## src/rtl/fetch_stage_if.sv

```systemverilog
// Instruction-memory port between the IF stage (master) and the memory (slave).
// One request is outstanding at a time; completion is a single-cycle resp pulse.
interface fetch_stage_if;
  logic        imem_read;
  logic [31:0] imem_address;
  logic [31:0] imem_rdata;
  logic        imem_resp;

  modport master (
    output imem_read,
    output imem_address,
    input  imem_rdata,
    input  imem_resp
  );

  modport slave (
    input  imem_read,
    input  imem_address,
    output imem_rdata,
    output imem_resp
  );
endinterface

```

## src/rtl/fetch_stage.sv

```systemverilog
// IF stage of the 5-stage rv32i pipeline: owns the PC, issues imem reads and
// loads the IF/ID register while absorbing wait states, stalls and redirects.
module fetch_stage #(
  parameter logic [31:0] RESET_PC  = 32'h0000_0060,
  parameter logic [31:0] NOP_INSTR = 32'h0000_0013
) (
  input  logic                 clk,
  input  logic                 rst,
  input  logic                 pcmux_sel,
  input  logic [31:0]          alu_out,
  input  logic                 stall,
  fetch_stage_if.master        imem,
  output logic                 ifid_valid,
  output logic [31:0]          ifid_pc,
  output logic [31:0]          ifid_instr
);

  localparam logic PCMUX_ALU_OUT = 1'b1;

  typedef enum logic [1:0] {
    FETCH   = 2'd0,
    HOLD    = 2'd1,
    DISCARD = 2'd2
  } state_t;

  state_t      state_r;
  state_t      state_nxt_s;
  logic [31:0] pc_r;
  logic [31:0] pc_nxt_s;
  logic [31:0] hold_buf_r;
  logic [31:0] hold_buf_nxt_s;
  logic [31:0] redir_pc_r;
  logic [31:0] redir_pc_nxt_s;
  logic        ifid_valid_nxt_s;
  logic [31:0] ifid_pc_nxt_s;
  logic [31:0] ifid_instr_nxt_s;
  logic        redirect_s;

  assign redirect_s        = (pcmux_sel == PCMUX_ALU_OUT);
  // A read stays pending until resp, so the address is simply the PC register.
  assign imem.imem_read    = ~rst & ((state_r == FETCH) | (state_r == DISCARD));
  assign imem.imem_address = pc_r;

  // FSM state register
  always_ff @(posedge clk) begin
    if (rst) begin
      state_r <= FETCH;
    end else begin
      state_r <= state_nxt_s;
    end
  end

  // PC, parked-instruction buffer, pending redirect target and IF/ID register
  always_ff @(posedge clk) begin
    if (rst) begin
      pc_r       <= RESET_PC;
      hold_buf_r <= 32'h0000_0000;
      redir_pc_r <= 32'h0000_0000;
      ifid_valid <= 1'b0;
      ifid_pc    <= 32'h0000_0000;
      ifid_instr <= NOP_INSTR;
    end else begin
      pc_r       <= pc_nxt_s;
      hold_buf_r <= hold_buf_nxt_s;
      redir_pc_r <= redir_pc_nxt_s;
      ifid_valid <= ifid_valid_nxt_s;
      ifid_pc    <= ifid_pc_nxt_s;
      ifid_instr <= ifid_instr_nxt_s;
    end
  end

  // Next-state and datapath decisions; a redirect always wins over stall
  always_comb begin
    state_nxt_s      = state_r;
    pc_nxt_s         = pc_r;
    hold_buf_nxt_s   = hold_buf_r;
    redir_pc_nxt_s   = redir_pc_r;
    ifid_valid_nxt_s = ifid_valid;
    ifid_pc_nxt_s    = ifid_pc;
    ifid_instr_nxt_s = ifid_instr;

    case (state_r)
      FETCH: begin
        if (imem.imem_resp) begin
          if (redirect_s) begin
            pc_nxt_s         = alu_out;
            ifid_valid_nxt_s = 1'b0;
          end else if (!stall) begin
            ifid_valid_nxt_s = 1'b1;
            ifid_pc_nxt_s    = pc_r;
            ifid_instr_nxt_s = imem.imem_rdata;
            pc_nxt_s         = pc_r + 32'd4;
          end else begin
            hold_buf_nxt_s = imem.imem_rdata;
            state_nxt_s    = HOLD;
          end
        end else begin
          if (redirect_s) begin
            redir_pc_nxt_s   = alu_out;
            ifid_valid_nxt_s = 1'b0;
            state_nxt_s      = DISCARD;
          end else if (!stall) begin
            ifid_valid_nxt_s = 1'b0;
          end else begin
            ifid_valid_nxt_s = ifid_valid;
          end
        end
      end

      HOLD: begin
        if (redirect_s) begin
          pc_nxt_s         = alu_out;
          ifid_valid_nxt_s = 1'b0;
          state_nxt_s      = FETCH;
        end else if (!stall) begin
          ifid_valid_nxt_s = 1'b1;
          ifid_pc_nxt_s    = pc_r;
          ifid_instr_nxt_s = hold_buf_r;
          pc_nxt_s         = pc_r + 32'd4;
          state_nxt_s      = FETCH;
        end else begin
          state_nxt_s = HOLD;
        end
      end

      DISCARD: begin
        // The wrong-path read cannot be cancelled; wait for it and steer to the latest target.
        if (redirect_s) begin
          redir_pc_nxt_s   = alu_out;
          ifid_valid_nxt_s = 1'b0;
        end else if (!stall) begin
          ifid_valid_nxt_s = 1'b0;
        end else begin
          ifid_valid_nxt_s = ifid_valid;
        end
        if (imem.imem_resp) begin
          pc_nxt_s    = redirect_s ? alu_out : redir_pc_r;
          state_nxt_s = FETCH;
        end else begin
          state_nxt_s = DISCARD;
        end
      end

      default: begin
        state_nxt_s      = FETCH;
        ifid_valid_nxt_s = 1'b0;
      end
    endcase
  end

endmodule

```

## src/flat_wrapper.sv

```systemverilog
// flat-port wrapper written by rule: the top's interface ports become plain ports
module fetch_stage_flat 
#(
  parameter logic [31:0] RESET_PC  = 32'h0000_0060,
  parameter logic [31:0] NOP_INSTR = 32'h0000_0013
)
  (clk, rst, pcmux_sel, alu_out, stall, ifid_valid, ifid_pc, ifid_instr, imem_imem_read, imem_imem_address, imem_imem_rdata, imem_imem_resp);
  fetch_stage_if imem_i ();
  input  logic clk;
  input  logic rst;
  input  logic pcmux_sel;
  input  logic [31:0] alu_out;
  input  logic stall;
  output logic ifid_valid;
  output logic [31:0] ifid_pc;
  output logic [31:0] ifid_instr;
  output wire logic [$bits(imem_i.imem_read)-1:0] imem_imem_read;
  output wire logic [$bits(imem_i.imem_address)-1:0] imem_imem_address;
  input wire logic [$bits(imem_i.imem_rdata)-1:0] imem_imem_rdata;
  input wire logic [$bits(imem_i.imem_resp)-1:0] imem_imem_resp;
  assign imem_imem_read = imem_i.imem_read;
  assign imem_imem_address = imem_i.imem_address;
  assign imem_i.imem_rdata = imem_imem_rdata;
  assign imem_i.imem_resp = imem_imem_resp;
  fetch_stage #(.RESET_PC(RESET_PC), .NOP_INSTR(NOP_INSTR)) u_core (.clk(clk), .rst(rst), .pcmux_sel(pcmux_sel), .alu_out(alu_out), .stall(stall), .imem(imem_i), .ifid_valid(ifid_valid), .ifid_pc(ifid_pc), .ifid_instr(ifid_instr));
endmodule
```

## config.mk

```make
export PLATFORM = asap7
export DESIGN_NAME = fetch_stage_flat
export DESIGN_NICKNAME = d
export VERILOG_FILES = /design/src/rtl/fetch_stage_if.sv /design/src/rtl/fetch_stage.sv /design/src/flat_wrapper.sv
export SDC_FILE = /design/constraint.sdc
export NUM_CORES = 1
export LEC_CHECK = 0
export BUFFER_PORTS_ARGS = -buffer_cell BUFx2_ASAP7_75t_R
export CORE_ASPECT_RATIO = 1.75
export CORE_MARGIN = 1.5
export CORE_UTILIZATION = 30
export CORNER = WC
export DETAILED_ROUTE_END_ITERATION = 7
export GPL_TIMING_DRIVEN = 1
export PLACE_DENSITY = 0.55
export SLEW_MARGIN = 20
export SYNTH_ARGS = -nofsm -noshare
export SYNTH_HDL_FRONTEND = slang
export SYNTH_SLANG_ARGS = --single-unit
```

## constraint.sdc

```tcl
# times in ps, capacitances in fF
create_clock -name clk -period 415 [get_ports clk]
set_input_delay 20.75 -clock clk [delete_from_list [all_inputs] [get_ports clk]]
set_output_delay 20.75 -clock clk [all_outputs]
set_load 2 [all_outputs]
```

==> results of run 1 <==
==> worst max-delay path, cell delays in order, from the launching register on <==
cell,delay (ps)
DFFHQNx1,79
OR5x1,100
OR4x2,96
OR4x1,66
OA211x2,56
OA21x2,37
==> final timing paths <==
kind,startpoint,endpoint,cells after the start
setup / recovery,u_core.imem.imem_address[6]$_SDFFE_PP1P_,u_core.imem.imem_address[22]$_SDFFE_PP0P_,5
hold / removal,imem_imem_rdata[27],u_core.ifid_instr[27]$_SDFFE_PP0P_,5
setup reg to reg,u_core.imem.imem_address[6]$_SDFFE_PP1P_,u_core.imem.imem_address[22]$_SDFFE_PP0P_,5
hold reg to reg,u_core.ifid_instr[24]$_SDFFE_PP0P_,u_core.ifid_instr[24]$_SDFFE_PP0P_,1
==> registers in the layout, summed over array words and instances (netlist names) <==
| register | flops |
|---|---|
| u_core.hold_buf_r | 32 |
| u_core.ifid_instr | 32 |
| u_core.ifid_pc | 32 |
| u_core.ifid_valid | 1 |
| u_core.imem.imem_address | 32 |
| u_core.redir_pc_r | 32 |
| u_core.state_r | 2 |
==> per-layer routing <==
layer | global-route usage [%] | part of all wire [%]
M2 | 14.7 | 39
M3 | 14.5 | 50
M4 | 2.34 | 7.7
M5 | 2.13 | 3.2
M6 | 0 | 0.092
M7 | 0 | 0
==> layout by cell type (no fill, tap or decap), types with 2 or more instances in the layout <==
cell type    n
OA21x2      26
OR2x2       13
INVx3        4
INVx1      108
NAND2x2      2
AO221x1      2
AOI221x1     8
OR5x1        5
INVx5        3
BUFx6f      18
AO21x1      53
OA211x2    138
BUFx10       2
DFFHQNx1   163
OR3x1       28
BUFx4f       6
AOI211x1    31
BUFx2      337
BUFx3       16
OR4x1       23
AOI21x1     13
BUFx16f     16
OAI21x1      7
OR4x2        3
NOR2x1      28
AND2x2       9
NAND2x1    166
AND4x1       3
BUFx4        2
==> area by class of cell <==
cell class	count	area, µm²	share of cell area, %
multi-input combinational	572	60.5	38.9
sequential	163	47.5	30.6
timing repair buffer	378	29.6	19.0
clock buffer	22	6.17	3.97
tap	198	5.77	3.71
inverter	110	4.87	3.13
clock inverter	9	1.04	0.666
==> stage by stage <==
step	util [%]	setup slack (ps)	total power, µW
2_1_floorplan	-	-34.8	549
3_3_place_gp	33.7	-32.1	584
3_5_place_dp	33.7	-33.5	585
4_1_cts	37.5	-33.1	1020
5_1_grt	37.7	-42.4	1040
6_report	37.7	-32.5	1010
==> power breakdown <==
group | internal (µW) | switching [µW] | leakage, µW | total (µW)
Combinational | 86.9 | 88.2 | 1.35 | 176
Clock | 256 | 165 | 0.147 | 421
Sequential | 399 | 13.2 | 0.440 | 412
==> logic make-up after synthesis <==
family | share of synthesized area (%)
and+or+nand+nor | 20.7
AOI/OAI and AO/OA | 26.9
DFF | 37.8
xor gates and xnor gates | 0.139
buffers and inverters | 14.4
==> repair_timing <==
item,4_1_cts,5_1_grt
hold endpoints to repair,108,0
pin swaps,5,4
setup buffers,2,1
cloned,0,2
gates resized for setup,6,15
setup endpoints to repair,53,95
hold buffers,113,0
==> run summary, run 1 <==
Post-Synthesis Cells -> 1026
Cell area after layout -> 155 µm²
GPL Wtd Cong -> 0.557
IO buf count -> 166
Startpoint Class -> flip-flop
FILL cells -> 2046
Drt initial violations -> 188
Fin crit period -> 448 ps
Die ar. -> 556 µm²
Ys Warns -> 1
DRC errors left -> 0
Status -> finished, violations left
First-pass GRT wire length -> 4900 µm
Worst slew pin tran -> 197 ps
Crit-path max FO -> 8
P&R area growth vs syn -> 23.6%
Required @ worst endpoint -> 518 ps
Final slew viol count -> 0
Relative slew slack -> 38.4%
Worst-Skew Late Latency -> 115 ps
Gr usage total -> 6.92%
Worst Skew -> 9.58 ps
Final std cells w/o fill -> 1452
Initial Util -> 30.5%
Post-synthesis cell type count -> 31
Pleak -> 1.94 µW
Top post-synthesis cells by count -> 177 x BUFx2, 167 x NAND2x1, 163 x DFFHQNx1, 138 x OA211x2, 110 x INVx1
Largest net degree at the start of global routing -> 60
Clock slew at reported path FFs -> 20 ps
Area share of the largest cell type after synthesis -> 37.8%
Routed Antenna Nets -> 0
Unrepaired setup endpoints after global routing -> true
Antenna cells -> 0
Vias in the first global route -> 9131
WHS -> 5.76 ps
Max VDD drop -> 0.00316 V
Clock Sinks -> 163
WL M4 -> 252 µm
Inst Count DP -> 1303
Vias -> 9592
Die Wd -> 18.5 µm
CTS Buf Count -> 17
Placed cell areas -> 139 µm²
Ports -> 167
Power per standard cell area -> 6500 nW/µm²
Routed WL -> 3260 µm
H-tree depth -> 4
Top_reg_cell synth -> DFFHQNx1
Synthesized area per cell -> 0.123 µm²
Via density -> 6.61
CTS tree -> done
Mapped Area -> 126 µm²
CTS root buf -> BUFx8
Drt pass-1 iters -> 4
Yosys reg bits -> 163
R2R Setup Slk -> -33 ps
Most frequent cell after synthesis -> BUFx2
Final Net Count -> 1311
Clk buf depth -> 2
# setup viols final -> 20
Worst hold path class -> in2reg
Chip height -> 30.1 µm
Fmax -> 2.23 GHz
Dpl hpwl -> 2370 µm
Site row count -> 99
Share of layout cells above drive strength 1 -> 48.6%
Synth top area cells -> DFFHQNx1 38%, OA211x2 13%, NAND2x1 12%
Hold Vio Cnt, Final -> 0
Routed wl M3 -> 1630 µm
CP Capture Type -> flip-flop
Synth area leader -> DFFHQNx1
Total nets after synthesis -> 1095
M2 wire length -> 1270 µm
Synth async-reset ratio -> 0%
Failing checks -> setup timing
Register area share after synthesis -> 37.8%
Max-cap viol count -> 0
WL/cell -> 2.24 µm
Period utilisation layout -> 108%
Total congestion overflow -> 0
Core area -> 413 µm²
PnR worst setup slack -> -32.5 ps
TNS Setup -> -358 ps
Arr. time, crit path -> 551 ps
Kind of critical path -> reg2reg
Note: power is estimated with default switching activity, not from simulation.
==> inputs of run 2 (changes only) <==
Settings changed: ABC_CLOCK_PERIOD_IN_PS set to 415, CORE_ASPECT_RATIO 1.75 to 1.5, SETUP_SLACK_MARGIN set to 10.0.
==> run 2 against run 1 <==
The run still ends with setup timing unresolved. Global-route usage is essentially flat. Critical path type unchanged. Combinational power is 7% higher. Non-clock buffer count up 36. Largest cell class unchanged. Via count grew 2.7%. Die area shrank 0.41%. Core utilization is 1.5 points higher. Power rose by 5.2%. Clock power up 9.5%. Cell count up 1.7%. Hold slack worse by 3.0 ps. Clock-buffer cell count is 2 higher.
==> run summary, run 2 (synthesis results as in run 1) <==
Fin crit period -> 446 ps
Initial Util -> 30.3%
Inst Count DP -> 1290
Die Wd -> 19.7 µm
Max-cap viol count -> 0
Slowest-stage cell, CP -> OR5x1
DRC errors left -> 0
Routed WL -> 3390 µm
Most frequent cells in the layout -> 344 x BUFx2, 163 x DFFHQNx1, 151 x NAND2x1
Vias in the first global route -> 9033
# setup viols final -> 19
Pleak -> 2.13 µW
Critical R2R Launch -> u_core.imem.imem_address[6]$_SDFFE_PP1P_
Site row count -> 92
Required @ worst endpoint -> 519 ps
Worst R2R Path Depth -> 6
Drt initial violations -> 145
GR Util M4 -> 2.44%
Clk buf depth -> 2
Period utilisation layout -> 108%
First-pass GRT wire length -> 4850 µm
Commonest non-fill, non-tap cell in the layout -> BUFx2
Die ar. -> 553 µm²
Routed Antenna Nets -> 0
FILL cells -> 1989
Drt pass-1 iters -> 4
CP Capture Type -> flip-flop
Core area -> 414 µm²
Pre-CTS WS -> -24.2 ps
Vias -> 9852
Gr usage total -> 6.90%
R2R Path End -> u_core.imem.imem_address[29]$_SDFFE_PP0P_
Hold Path End -> u_core.ifid_instr[7]$_SDFFE_PP0P_
Arr. time, crit path -> 551 ps
Crit-path cells -> OR5x1, BUFx3, OR4x1, OR3x1, XNOR2x1, OA21x2
IO buf count -> 166
Hold depth -> 5
Status -> finished, violations left
Unrepaired setup endpoints after global routing -> true
Final core utilization -> 39.1%
Clock Sinks -> 163
Final std cells w/o fill -> 1477
H-tree depth -> 4
Final Net Count -> 1349
Kind of critical path -> reg2reg
P&R area growth vs syn -> 29.0%
Startpoint Class -> flip-flop
WHS -> 2.77 ps
Chip height -> 28.1 µm
GPL Wtd Cong -> 0.546
PnR worst setup slack -> -31.4 ps
CTS Buf Count -> 17
Share of layout cells above drive strength 1 -> 51.4%
Cell area after layout -> 162 µm²
CTS root buf -> BUFx8
Clock slew at reported path FFs -> 20 ps
Total congestion overflow -> 0
Relative slew slack -> 42.4%
Crit-path max FO -> 6
Worst Skew -> 10.1 ps
Family with the most delay on the worst path -> simple AND/OR/NAND/NOR gates
Worst-Skew Late Latency -> 117 ps
Hold Vio Cnt, Final -> 0
R2R Setup Slk -> -31 ps
Via density -> 6.67
Ports -> 167
HP Start -> imem_imem_rdata[7]
Antenna cells -> 0
Number of buffers and inverters on the critical path -> 1
Fmax -> 2.24 GHz
Placed cell areas -> 138 µm²
Max VDD drop -> 0.00359 V
GR Layer Usage M3 -> 13.6%
Worst hold path class -> in2reg
WL/cell -> 2.30 µm
Power per standard cell area -> 6550 nW/µm²
Crit-path max cell delay -> 93 ps
Dpl hpwl -> 2300 µm
Final slew viol count -> 0
Failing checks -> setup timing
M2 GRT Util -> 15.0%
GRT busiest layer -> M2
Worst slew pin tran -> 184 ps
CTS tree -> done
Largest net degree at the start of global routing -> 49
-- run 2: cell types whose count changed in the layout (fill, tap and decap cells not counted), sizes merged --
cell	previous run	this run
AO21	54	55
BUF	400	438
CKINVDC	1	0
OR2	13	14
-- run 2: worst max-delay path by stage --
stage	from	to	depth (start not counted)
after CTS	u_core.imem.imem_address[6]$_SDFFE_PP1P_	u_core.imem.imem_address[29]$_SDFFE_PP0P_	6
after global placement	u_core.imem.imem_address[6]$_SDFFE_PP1P_	u_core.imem.imem_address[29]$_SDFFE_PP0P_	6
after global routing	u_core.imem.imem_address[2]$_SDFFE_PP0P_	u_core.imem.imem_address[30]$_SDFFE_PP0P_	7
final	u_core.imem.imem_address[6]$_SDFFE_PP1P_	u_core.imem.imem_address[29]$_SDFFE_PP0P_	6
after detailed placement	u_core.imem.imem_address[6]$_SDFFE_PP1P_	u_core.imem.imem_address[29]$_SDFFE_PP0P_	6
after floorplan	u_core.imem.imem_address[6]$_SDFFE_PP1P_	u_core.imem.imem_address[31]$_SDFFE_PP0P_	6
-- run 2: what timing repair did --
| action | 4_1_cts | 5_1_grt |
|---|---|---|
| hold buffers | 113 | 1 |
| setup buffers | 6 | 21 |
| pin swaps | 7 | 33 |
| hold endpoints to repair | 103 | 1 |
| setup endpoints to repair | 104 | 113 |
| cloned | 0 | 15 |
| gates resized for setup | 6 | 91 |
-- run 2: tightest hold or removal path, cell delays in order --
cell and delay, ps:
BUFx2 23, BUFx2 29, NAND2x1 15, OA211x2 34
AOI211x1 14
-- run 2: stage by stage --
step / TNS (ps) / power [µW]
2_1_floorplan: -233 / 549
3_3_place_gp: -143 / 583
3_5_place_dp: -186 / 584
4_1_cts: -320 / 1060
5_1_grt: -584 / 1090
6_report: -309 / 1060
-- run 2: final cells by class --
class                      count  area, µm²  share of cell area, %
clock buffer                  24       7.09                   4.37
clock inverter                 8      0.685                  0.423
inverter                     110       4.91                   3.03
multi-input combinational    574       61.7                   38.0
sequential                   163       47.5                   29.3
tap                          184       5.37                   3.31
timing repair buffer         414       34.9                   21.5
-- run 2: power by group --
group | switching, µW | total [µW] | internal (µW)
Sequential | 13.7 | 413 | 399
Clock | 167 | 461 | 294
Combinational | 91.5 | 189 | 95.6
Total | 272 | 1060 | 789
-- run 2: metal layers --
| metal | routed length [µm] | share of wire [%] | up-vias |
|---|---|---|---|
| M1 | - | - | 3898 |
| M7 | 0 | 0 | - |
| M3 | 1670 | 49 | 518 |
| M6 | 0 | 0 | 0 |
| M4 | 290 | 8.5 | 79 |
| M2 | 1300 | 38 | 5357 |
| M5 | 129 | 3.8 | 0 |
